## src/rtl/regfile_dump_reader.sv

```systemverilog
// Debug-side register file dumper: walks every register over a spare read port
// and streams each word MSB byte first over a valid/ready byte interface.
module regfile_dump_reader #(
  parameter int unsigned NB_BITS  = 32,
  parameter int unsigned NB_DEPTH = 5,
  parameter int unsigned NB_BYTE  = 8
) (
  input  logic                i_clk,
  input  logic                i_rst,
  input  logic                i_start,
  output logic [NB_DEPTH-1:0] o_read_addr,
  input  logic [NB_BITS-1:0]  i_read_data,
  output logic [NB_BYTE-1:0]  o_byte,
  output logic                o_byte_valid,
  input  logic                i_byte_ready,
  output logic                o_busy,
  output logic                o_done
);

  localparam int unsigned NB_WBYTES = NB_BITS / NB_BYTE;
  localparam int unsigned NB_CNT    = (NB_WBYTES > 1) ? $clog2(NB_WBYTES) : 1;
  localparam logic [NB_CNT-1:0]   LAST_BYTE = NB_CNT'(NB_WBYTES - 1);
  localparam logic [NB_DEPTH-1:0] LAST_ADDR = '1;

  typedef enum logic [1:0] {
    S_IDLE,
    S_READ,
    S_SEND,
    S_DONE
  } state_t;

  state_t              r_state;
  state_t              w_state_next;
  logic [NB_DEPTH-1:0] r_addr;
  logic [NB_DEPTH-1:0] w_addr_next;
  logic [NB_CNT-1:0]   r_byte_cnt;
  logic [NB_CNT-1:0]   w_byte_cnt_next;
  logic [NB_BITS-1:0]  r_shift;
  logic [NB_BITS-1:0]  w_shift_next;
  logic                w_xfer;

  assign w_xfer = (r_state == S_SEND) && i_byte_ready;

  always_ff @(posedge i_clk) begin
    if (!i_rst) begin
      r_state    <= S_IDLE;
      r_addr     <= '0;
      r_byte_cnt <= '0;
      r_shift    <= '0;
    end else begin
      r_state    <= w_state_next;
      r_addr     <= w_addr_next;
      r_byte_cnt <= w_byte_cnt_next;
      r_shift    <= w_shift_next;
    end
  end

  always_comb begin
    w_state_next    = r_state;
    w_addr_next     = r_addr;
    w_byte_cnt_next = r_byte_cnt;
    w_shift_next    = r_shift;
    case (r_state)
      S_IDLE: begin
        if (i_start) begin
          w_state_next = S_READ;
          w_addr_next  = '0;
        end
      end
      S_READ: begin
        w_shift_next    = i_read_data;
        w_byte_cnt_next = '0;
        w_state_next    = S_SEND;
      end
      S_SEND: begin
        if (w_xfer) begin
          if (r_byte_cnt != LAST_BYTE) begin
            w_shift_next    = r_shift << NB_BYTE;
            w_byte_cnt_next = r_byte_cnt + NB_CNT'(1);
          end else if (r_addr != LAST_ADDR) begin
            w_addr_next  = r_addr + NB_DEPTH'(1);
            w_state_next = S_READ;
          end else begin
            w_state_next = S_DONE;
          end
        end
      end
      S_DONE: begin
        // A start still held high chains straight into the next dump.
        w_addr_next  = '0;
        w_state_next = i_start ? S_READ : S_IDLE;
      end
      default: w_state_next = S_IDLE;
    endcase
  end

  assign o_read_addr  = r_addr;
  assign o_byte_valid = (r_state == S_SEND);
  assign o_byte       = o_byte_valid ? r_shift[NB_BITS-1 -: NB_BYTE] : '0;
  assign o_busy       = (r_state != S_IDLE);
  assign o_done       = (r_state == S_DONE);

endmodule

```

## config.mk

```make
export PLATFORM = ihp-sg13g2
export DESIGN_NAME = regfile_dump_reader
export DESIGN_NICKNAME = d
export VERILOG_FILES = /design/src/rtl/regfile_dump_reader.sv
export SDC_FILE = /design/constraint.sdc
export NUM_CORES = 1
export LEC_CHECK = 0
export ABC_AREA = 1
export BUFFER_PORTS_ARGS = -buffer_cell sg13g2_buf_2
export CORE_MARGIN = 20
export CORE_UTILIZATION = 33
export CTS_CLUSTER_SIZE = 8
export DETAILED_ROUTE_END_ITERATION = 8
export GPL_TIMING_DRIVEN = 1
export PLACE_DENSITY = 0.62
export SLEW_MARGIN = 25
export SYNTH_ARGS = -nofsm -noshare
export SYNTH_HDL_FRONTEND = slang
export SYNTH_SLANG_ARGS = --single-unit
```

## constraint.sdc

```tcl
create_clock -name i_clk -period 1 [get_ports i_clk]
set_input_delay 0.05 -clock i_clk [delete_from_list [all_inputs] [get_ports i_clk]]
set_output_delay 0.05 -clock i_clk [all_outputs]
set_load 0.02 [all_outputs]
```

==> results_dict.tcl, run 1 <==
set metrics [dict create \
    ys.flop_type "dfrbpq_1" \
    drv_fanout 0 \
    tritoncts "built" \
    hp-class "in -> reg" \
    fillCellCount 699 \
    drive_above_1_share_pct 34.2 \
    grt_pass1_wl_um 12100 \
    insertion_delay_ns 0.23 \
    place_area_mm2 0.00497 \
    place_congestion 0.505 \
    crit_path_start_kind "flop" \
    synth_area_leaders "dfrbpq_1 (49%), a21oi_1 (9.3%), a21oi_2 (8.5%)" \
    peakVddDrop_mv 6.26 \
    yosysTopAreaCell "dfrbpq_1" \
    start_util_pct 35.0 \
    worst_pin_slew_ns 0.176 \
    multi_input_area_mm2 0.00179 \
    ys_seq_elements 41 \
    clock.fmax_mhz 1000 \
    fin_nets 438 \
    rows 28 \
    yosys.area_share.simple_pct 16.5 \
    grt_use_total_pct 4.58 \
    period_needed_ns 0.999 \
    grt_pass1_vias 2001 \
    rsz0062_at_grt "yes" \
    synthXorXnorAreaFrac_pct 0 \
    port_buffers 51 \
    cp-startpoint "r_state[1]" \
    core_area_mm2 0.0117 \
    netlist_instances 251 \
    p_total_mw 4.60 \
    clk_path_buf_depth 2 \
    cts_root_buf "buf_4" \
    diodes 0 \
    synth_compound_area_share_pct 25.7 \
    synth_area_mm2 0.00410 \
    yosysUniqueCellTypes 22 \
    grt_max_degree 9 \
    final_area_mm2 0.00581 \
    yosysSeqAreaShare_pct 49.0 \
    dr_wl_metal3_um 3360 \
    drc_errors 0 \
    dieArea_mm2 0.0230 \
    antenna_found_initial 0 \
    synth_mux_area_share_pct 0 \
    dr.pass1.iters 4 \
    die_x_um 151 \
    cts_num_sinks 41 \
    critical_path.reg2reg.startpoint "r_state[1]" \
    arrival_ns 1.11 \
    overflow 0 \
    htreeDepth 3 \
    critical_path_class "reg -> reg" \
    synth_most_common_cell "a21oi_1" \
    cap_violations 0 \
    cts_buffers 9 \
    drv_slew 0 \
    hold_violations 0 \
    syn_to_final_growth_pct 41.6 \
    cp_max_fo 7 \
    power_density_mw_per_mm2 792 \
    synth_common_cells "a21oi_1 (42), dfrbpq_1 (41), o21ai_1 (36)" \
    final_cell_count_no_fill 407 \
    die_h_um 151 \
    post-route-period-util_pct 99.9 \
    routed_wl_um 8000 \
    vias 2018 \
    hp-start "i_read_data[6]" \
    route.metal4.wl_um 188 \
    setup_tns_ns 0 \
    power.leakage_nw 409 \
    crit_required_ns 1.11 \
    antenna_left 0 \
    wl_metal2_um 4440 \
    wire_per_inst_um 19.6 \
    crit_path_end_kind "flop" \
    outcome "finished clean" \
    num_io_pins 52 \
    drtIter0Drc 69 \
    synth_warnings 1 \
    seq_area_mm2 0.00201 \
    synth_top_area_share_pct 49.0 \
    syn_avg_cell_area_um2 16.3 \
    synth_comb_area_leader "compound AO/OA/AOI/OAI gates" \
    max_slew_margin_pct 93.0 \
    vias_per_cell 4.96 \
    clkTransAtPathRegs_ns 0.04 \
    place_hpwl_um 6070 \
    post-place-cells 364 \
    finalSetupViolations 0 \
    tap_cells 0 \
    fin_skew_ns 0.00592 \
]
==> logic make-up after synthesis <==
kind of cell           Yosys count
buffers and inverters           29
AND/OR/NAND/NOR                 78
other                            1
flip-flops                      41
AO/OA/AOI/OAI                  102
==> stage by stage <==
step	setup slack [ns]	hold slack [ns]	utilization [%]
finish	0.00103	0.0159	49.5
global placement	0.0156	0.239	42.4
global route	-0.0609	0.00161	49.5
CTS	-0.0302	0.000558	45.4
floorplan	-0.0131	0.174	-
detailed placement	-0.00736	0.244	42.4
==> path summary, 6_finish.rpt <==
kind	to	slack, ns	cells after the start
min	r_shift[6]	0.02	3
min reg2reg	r_byte_cnt[0]	0.30	1
max reg2reg	o_read_addr[0]	0.001	8
max	o_read_addr[0]	0.001	8
==> layout by cell type (no fill, tap or decap), types with 6 or more instances in the layout <==
cell      instances
tiehi            41
o21ai_1          36
dfrbpq_1         38
buf_16            6
nor2_1           14
buf_2            56
buf_4            13
nor2b_1          25
buf_8            14
a21oi_2          25
inv_1            16
buf_1            34
nor2b_2           8
a21oi_1          41
nand2_1          11
nand3_1           7
==> critical path: stages, from the launching register on <==
cell and delay [ns]:
dfrbpq_2 0.21, buf_8 0.08, buf_2 0.08, a21oi_1 0.15, nor2_2 0.12, buf_2 0.11
nand3_1 0.04, nand2_1 0.05, nor2_1 0.05
==> sequential cells by signal, indices dropped and copies added (netlist names) <==
| register | flops |
|---|---|
| r_shift | 32 |
| o_read_addr | 5 |
| r_byte_cnt | 2 |
| r_state | 2 |
==> repair_timing <==
item | 4_1_cts | 5_1_grt
setup endpoints to repair | 19 | 44
pin swaps | 3 | 16
hold buffers | 2 | 1
gates cloned | 0 | 0
hold endpoints to repair | 2 | 1
setup buffers | 4 | 20
gates resized for setup | 20 | 40
==> layer usage <==
metal   global-route usage [%]  share of wire (%)  vias up
Metal2                    11.8                 56      822
Metal4                       0                2.4        2
Metal1                       -                  -     1151
Metal3                    7.10                 42       43
Metal5                       0               0.13        -
==> layout make-up <==
class | instances | share of cell area, %
sequential | 41 | 34.7
multi-input combinational | 180 | 30.8
timing repair buffer | 117 | 25.2
tie | 41 | 5.12
clock buffer | 9 | 2.25
inverter | 12 | 1.28
clock inverter | 7 | 0.656
==> power by group <==
group	internal, mW	switching, mW	total (mW)
clock	0.352	0.395	0.747
combinational	0.691	0.541	1.23
sequential	2.54	0.0809	2.62
No activity file was read; power rests on OpenSTA's default activity.
==> inputs of run 2 (changes only) <==
Settings changed: CORE_UTILIZATION 33 to 55, PLACE_DENSITY 0.62 to 0.9.
==> run 2 against run 1 <==
Against the previous run: the flow now finishes with violations (negative setup slack); die area shrank 30%; largest cell class unchanged; sequential power is essentially flat; critical endpoint is now r_shift[10]; clock power grew 6.2%; global-route usage grew 2.8 points; highest routed layer is now Metal4; critical path type unchanged.
==> results_dict.tcl, run 2 (synthesis results as in run 1) <==
set metrics [dict create \
    dr.pass1.iters 4 \
    tap_cells 0 \
    critical_path.slowest_cell "dfrbpq_2" \
    seqPwrFrac_pct 54.3 \
    intPower_mw 3.67 \
    fin_util_pct 84.9 \
    cp_max_fo 7 \
    peakVddDrop_mv 7.13 \
    final_cell_count_no_fill 429 \
    dieArea_mm2 0.0160 \
    crit_path_start_kind "flop" \
    power_switching_mw 1.19 \
    overflow 0 \
    hp-start "i_read_data[6]" \
    power.leakage_nw 127 \
    finalSetupViolations 48 \
    drv_slew 0 \
    post-route-period-util_pct 114 \
    vias_per_cell 5.95 \
    pwr-share-comb_pct 29.4 \
    crit_required_ns 1.10 \
    critical_path_class "reg -> reg" \
    dr_wl_metal3_um 4270 \
    p_sw_share_pct 24.5 \
    drc_errors 0 \
    crit_path_end_kind "flop" \
    antenna_left 0 \
    die_x_um 126 \
    drive_above_1_share_pct 35.7 \
    holdPathStages 3 \
    grt_pass1_vias 2142 \
    critPathBufInv 4 \
    final_area_mm2 0.00607 \
    htreeDepth 3 \
    place_hpwl_um 5990 \
    period_needed_ns 1.14 \
    hold_violations 0 \
    place_area_mm2 0.00499 \
    ff2ff_setup_slack_ns -0.14 \
    fin_nets 460 \
    route.metal4.wl_um 1130 \
    cts_buffers 9 \
    p_total_mw 4.86 \
    violations "negative setup slack" \
    fin_skew_ns 0.0105 \
    crit_path_max_incr_delay_ns 0.22 \
    cts_num_sinks 41 \
    multi_input_area_mm2 0.00181 \
    power_density_mw_per_mm2 801 \
    worst_pin_slew_ns 0.188 \
    hold_ws_ns 0.0169 \
    tritoncts "built" \
    grt_max_degree 9 \
    vias 2554 \
    start_util_pct 57.4 \
    drtIter0Drc 162 \
    insertion_delay_ns 0.24 \
    hp-class "in -> reg" \
    clkTransAtPathRegs_ns 0.05 \
    grt_use_total_pct 7.38 \
    syn_to_final_growth_pct 47.9 \
    port_buffers 51 \
    clock.fmax_mhz 880 \
    core_area_mm2 0.00715 \
    routed_wl_um 11400 \
    cap_violations 0 \
    antenna_found_initial 0 \
    mostFrequentLayoutCells "buf_2 (63), buf_1 (45), tiehi (41)" \
    wl_metal2_um 6010 \
    num_io_pins 52 \
    wire_per_inst_um 26.6 \
    place_congestion 0.510 \
    diodes 0 \
    crit_path_cell_trace "inv_4, nor2_2, nand3_1, buf_1, nand2_2, buf_8, buf_16, o21ai_1, a21oi_2" \
    fillCellCount 238 \
    arrival_ns 1.24 \
    setup_tns_ns -3.90 \
    max_slew_margin_pct 92.5 \
    rsz0062_at_grt "yes" \
    cpLargestDelayFamily "buffers and inverters" \
    rr_worst_depth 9 \
    routed.top_layer "Metal4" \
    r2r-end "r_shift[10]" \
    clk_path_buf_depth 2 \
    cts_root_buf "buf_4" \
    min_to "r_shift[6]" \
    largest_reg_flops 32 \
    post-place-cells 365 \
    pre_cts_slack_ns 0.00240 \
    grt_pass1_wl_um 13000 \
    die_h_um 126 \
    layout_setup_ws_ns -0.137 \
    outcome "complete, but fails checks" \
    clockPowerShare_pct 16.3 \
    regMostFlops "r_shift" \
    rows 22 \
    final_common_cell "buf_2" \
    drv_fanout 0 \
    critical_path.reg2reg.startpoint "r_state[1]" \
    seq_area_mm2 0.00202 \
]
run 2: changes by cell type in the layout (fill, tap and decap cells not counted), moves of 3 or more:
cell / delta
a21oi_1: -6
dlygate4sd3_1: +3
buf_8: +3
buf_2: +7
a21oi_2: +6
buf_1: +11
run 2: worst max path at each step:
stage / startpoint / end / slack [ns] / cells past startpoint
6_report: r_state[1] / r_shift[10] / -0.14 / 9
5_1_grt: r_state[1] / r_shift[10] / -0.19 / 9
4_1_cts: r_state[1] / o_byte[3] / -0.03 / 6
3_5_place_dp: r_state[1] / r_shift[30] / 0.002 / 8
3_3_place_gp: r_byte_cnt[0] / r_state[0] / 0.05 / 8
2_1_floorplan: r_state[1] / r_shift[11] / -0.01 / 7
run 2: layer usage:
layer | up-vias | GRT usage [%]
Metal5 | - | 0
Metal1 | 1195 | -
Metal4 | 0 | 0
Metal3 | 160 | 9.88
Metal2 | 1199 | 21.1
run 2: cell type report:
cell class	instances	share of cell area (%)
clock inverters	7	0.628
flip-flops and latches	41	33.2
inverters	12	1.26
tie cells	41	4.91
repair buffers	139	28.0
multi-input cells	180	29.8
clock buffers	9	2.15
run 2: worst min-delay path: stages:
cell and delay [ns]:
buf_2 0.06, a21oi_1 0.08, nor2_1 0.04
run 2: what timing repair did:
item | in CTS | in global routing
pin swaps | 6 | 23
hold endpoints to repair | 5 | 1
setup endpoints to repair | 12 | 46
gates resized for setup | 19 | 50
hold buffers | 5 | 1
setup buffers | 13 | 30
run 2: power by group through the flow:
stage	Clock, mW	Sequential [mW]	Combinational, mW
after floorplan	0	2.63	0.691
after global placement	0	2.64	0.862
after detailed placement	0	2.65	0.896
after CTS	0.768	2.62	1.00
after global routing	0.868	2.65	1.51
final	0.793	2.64	1.43
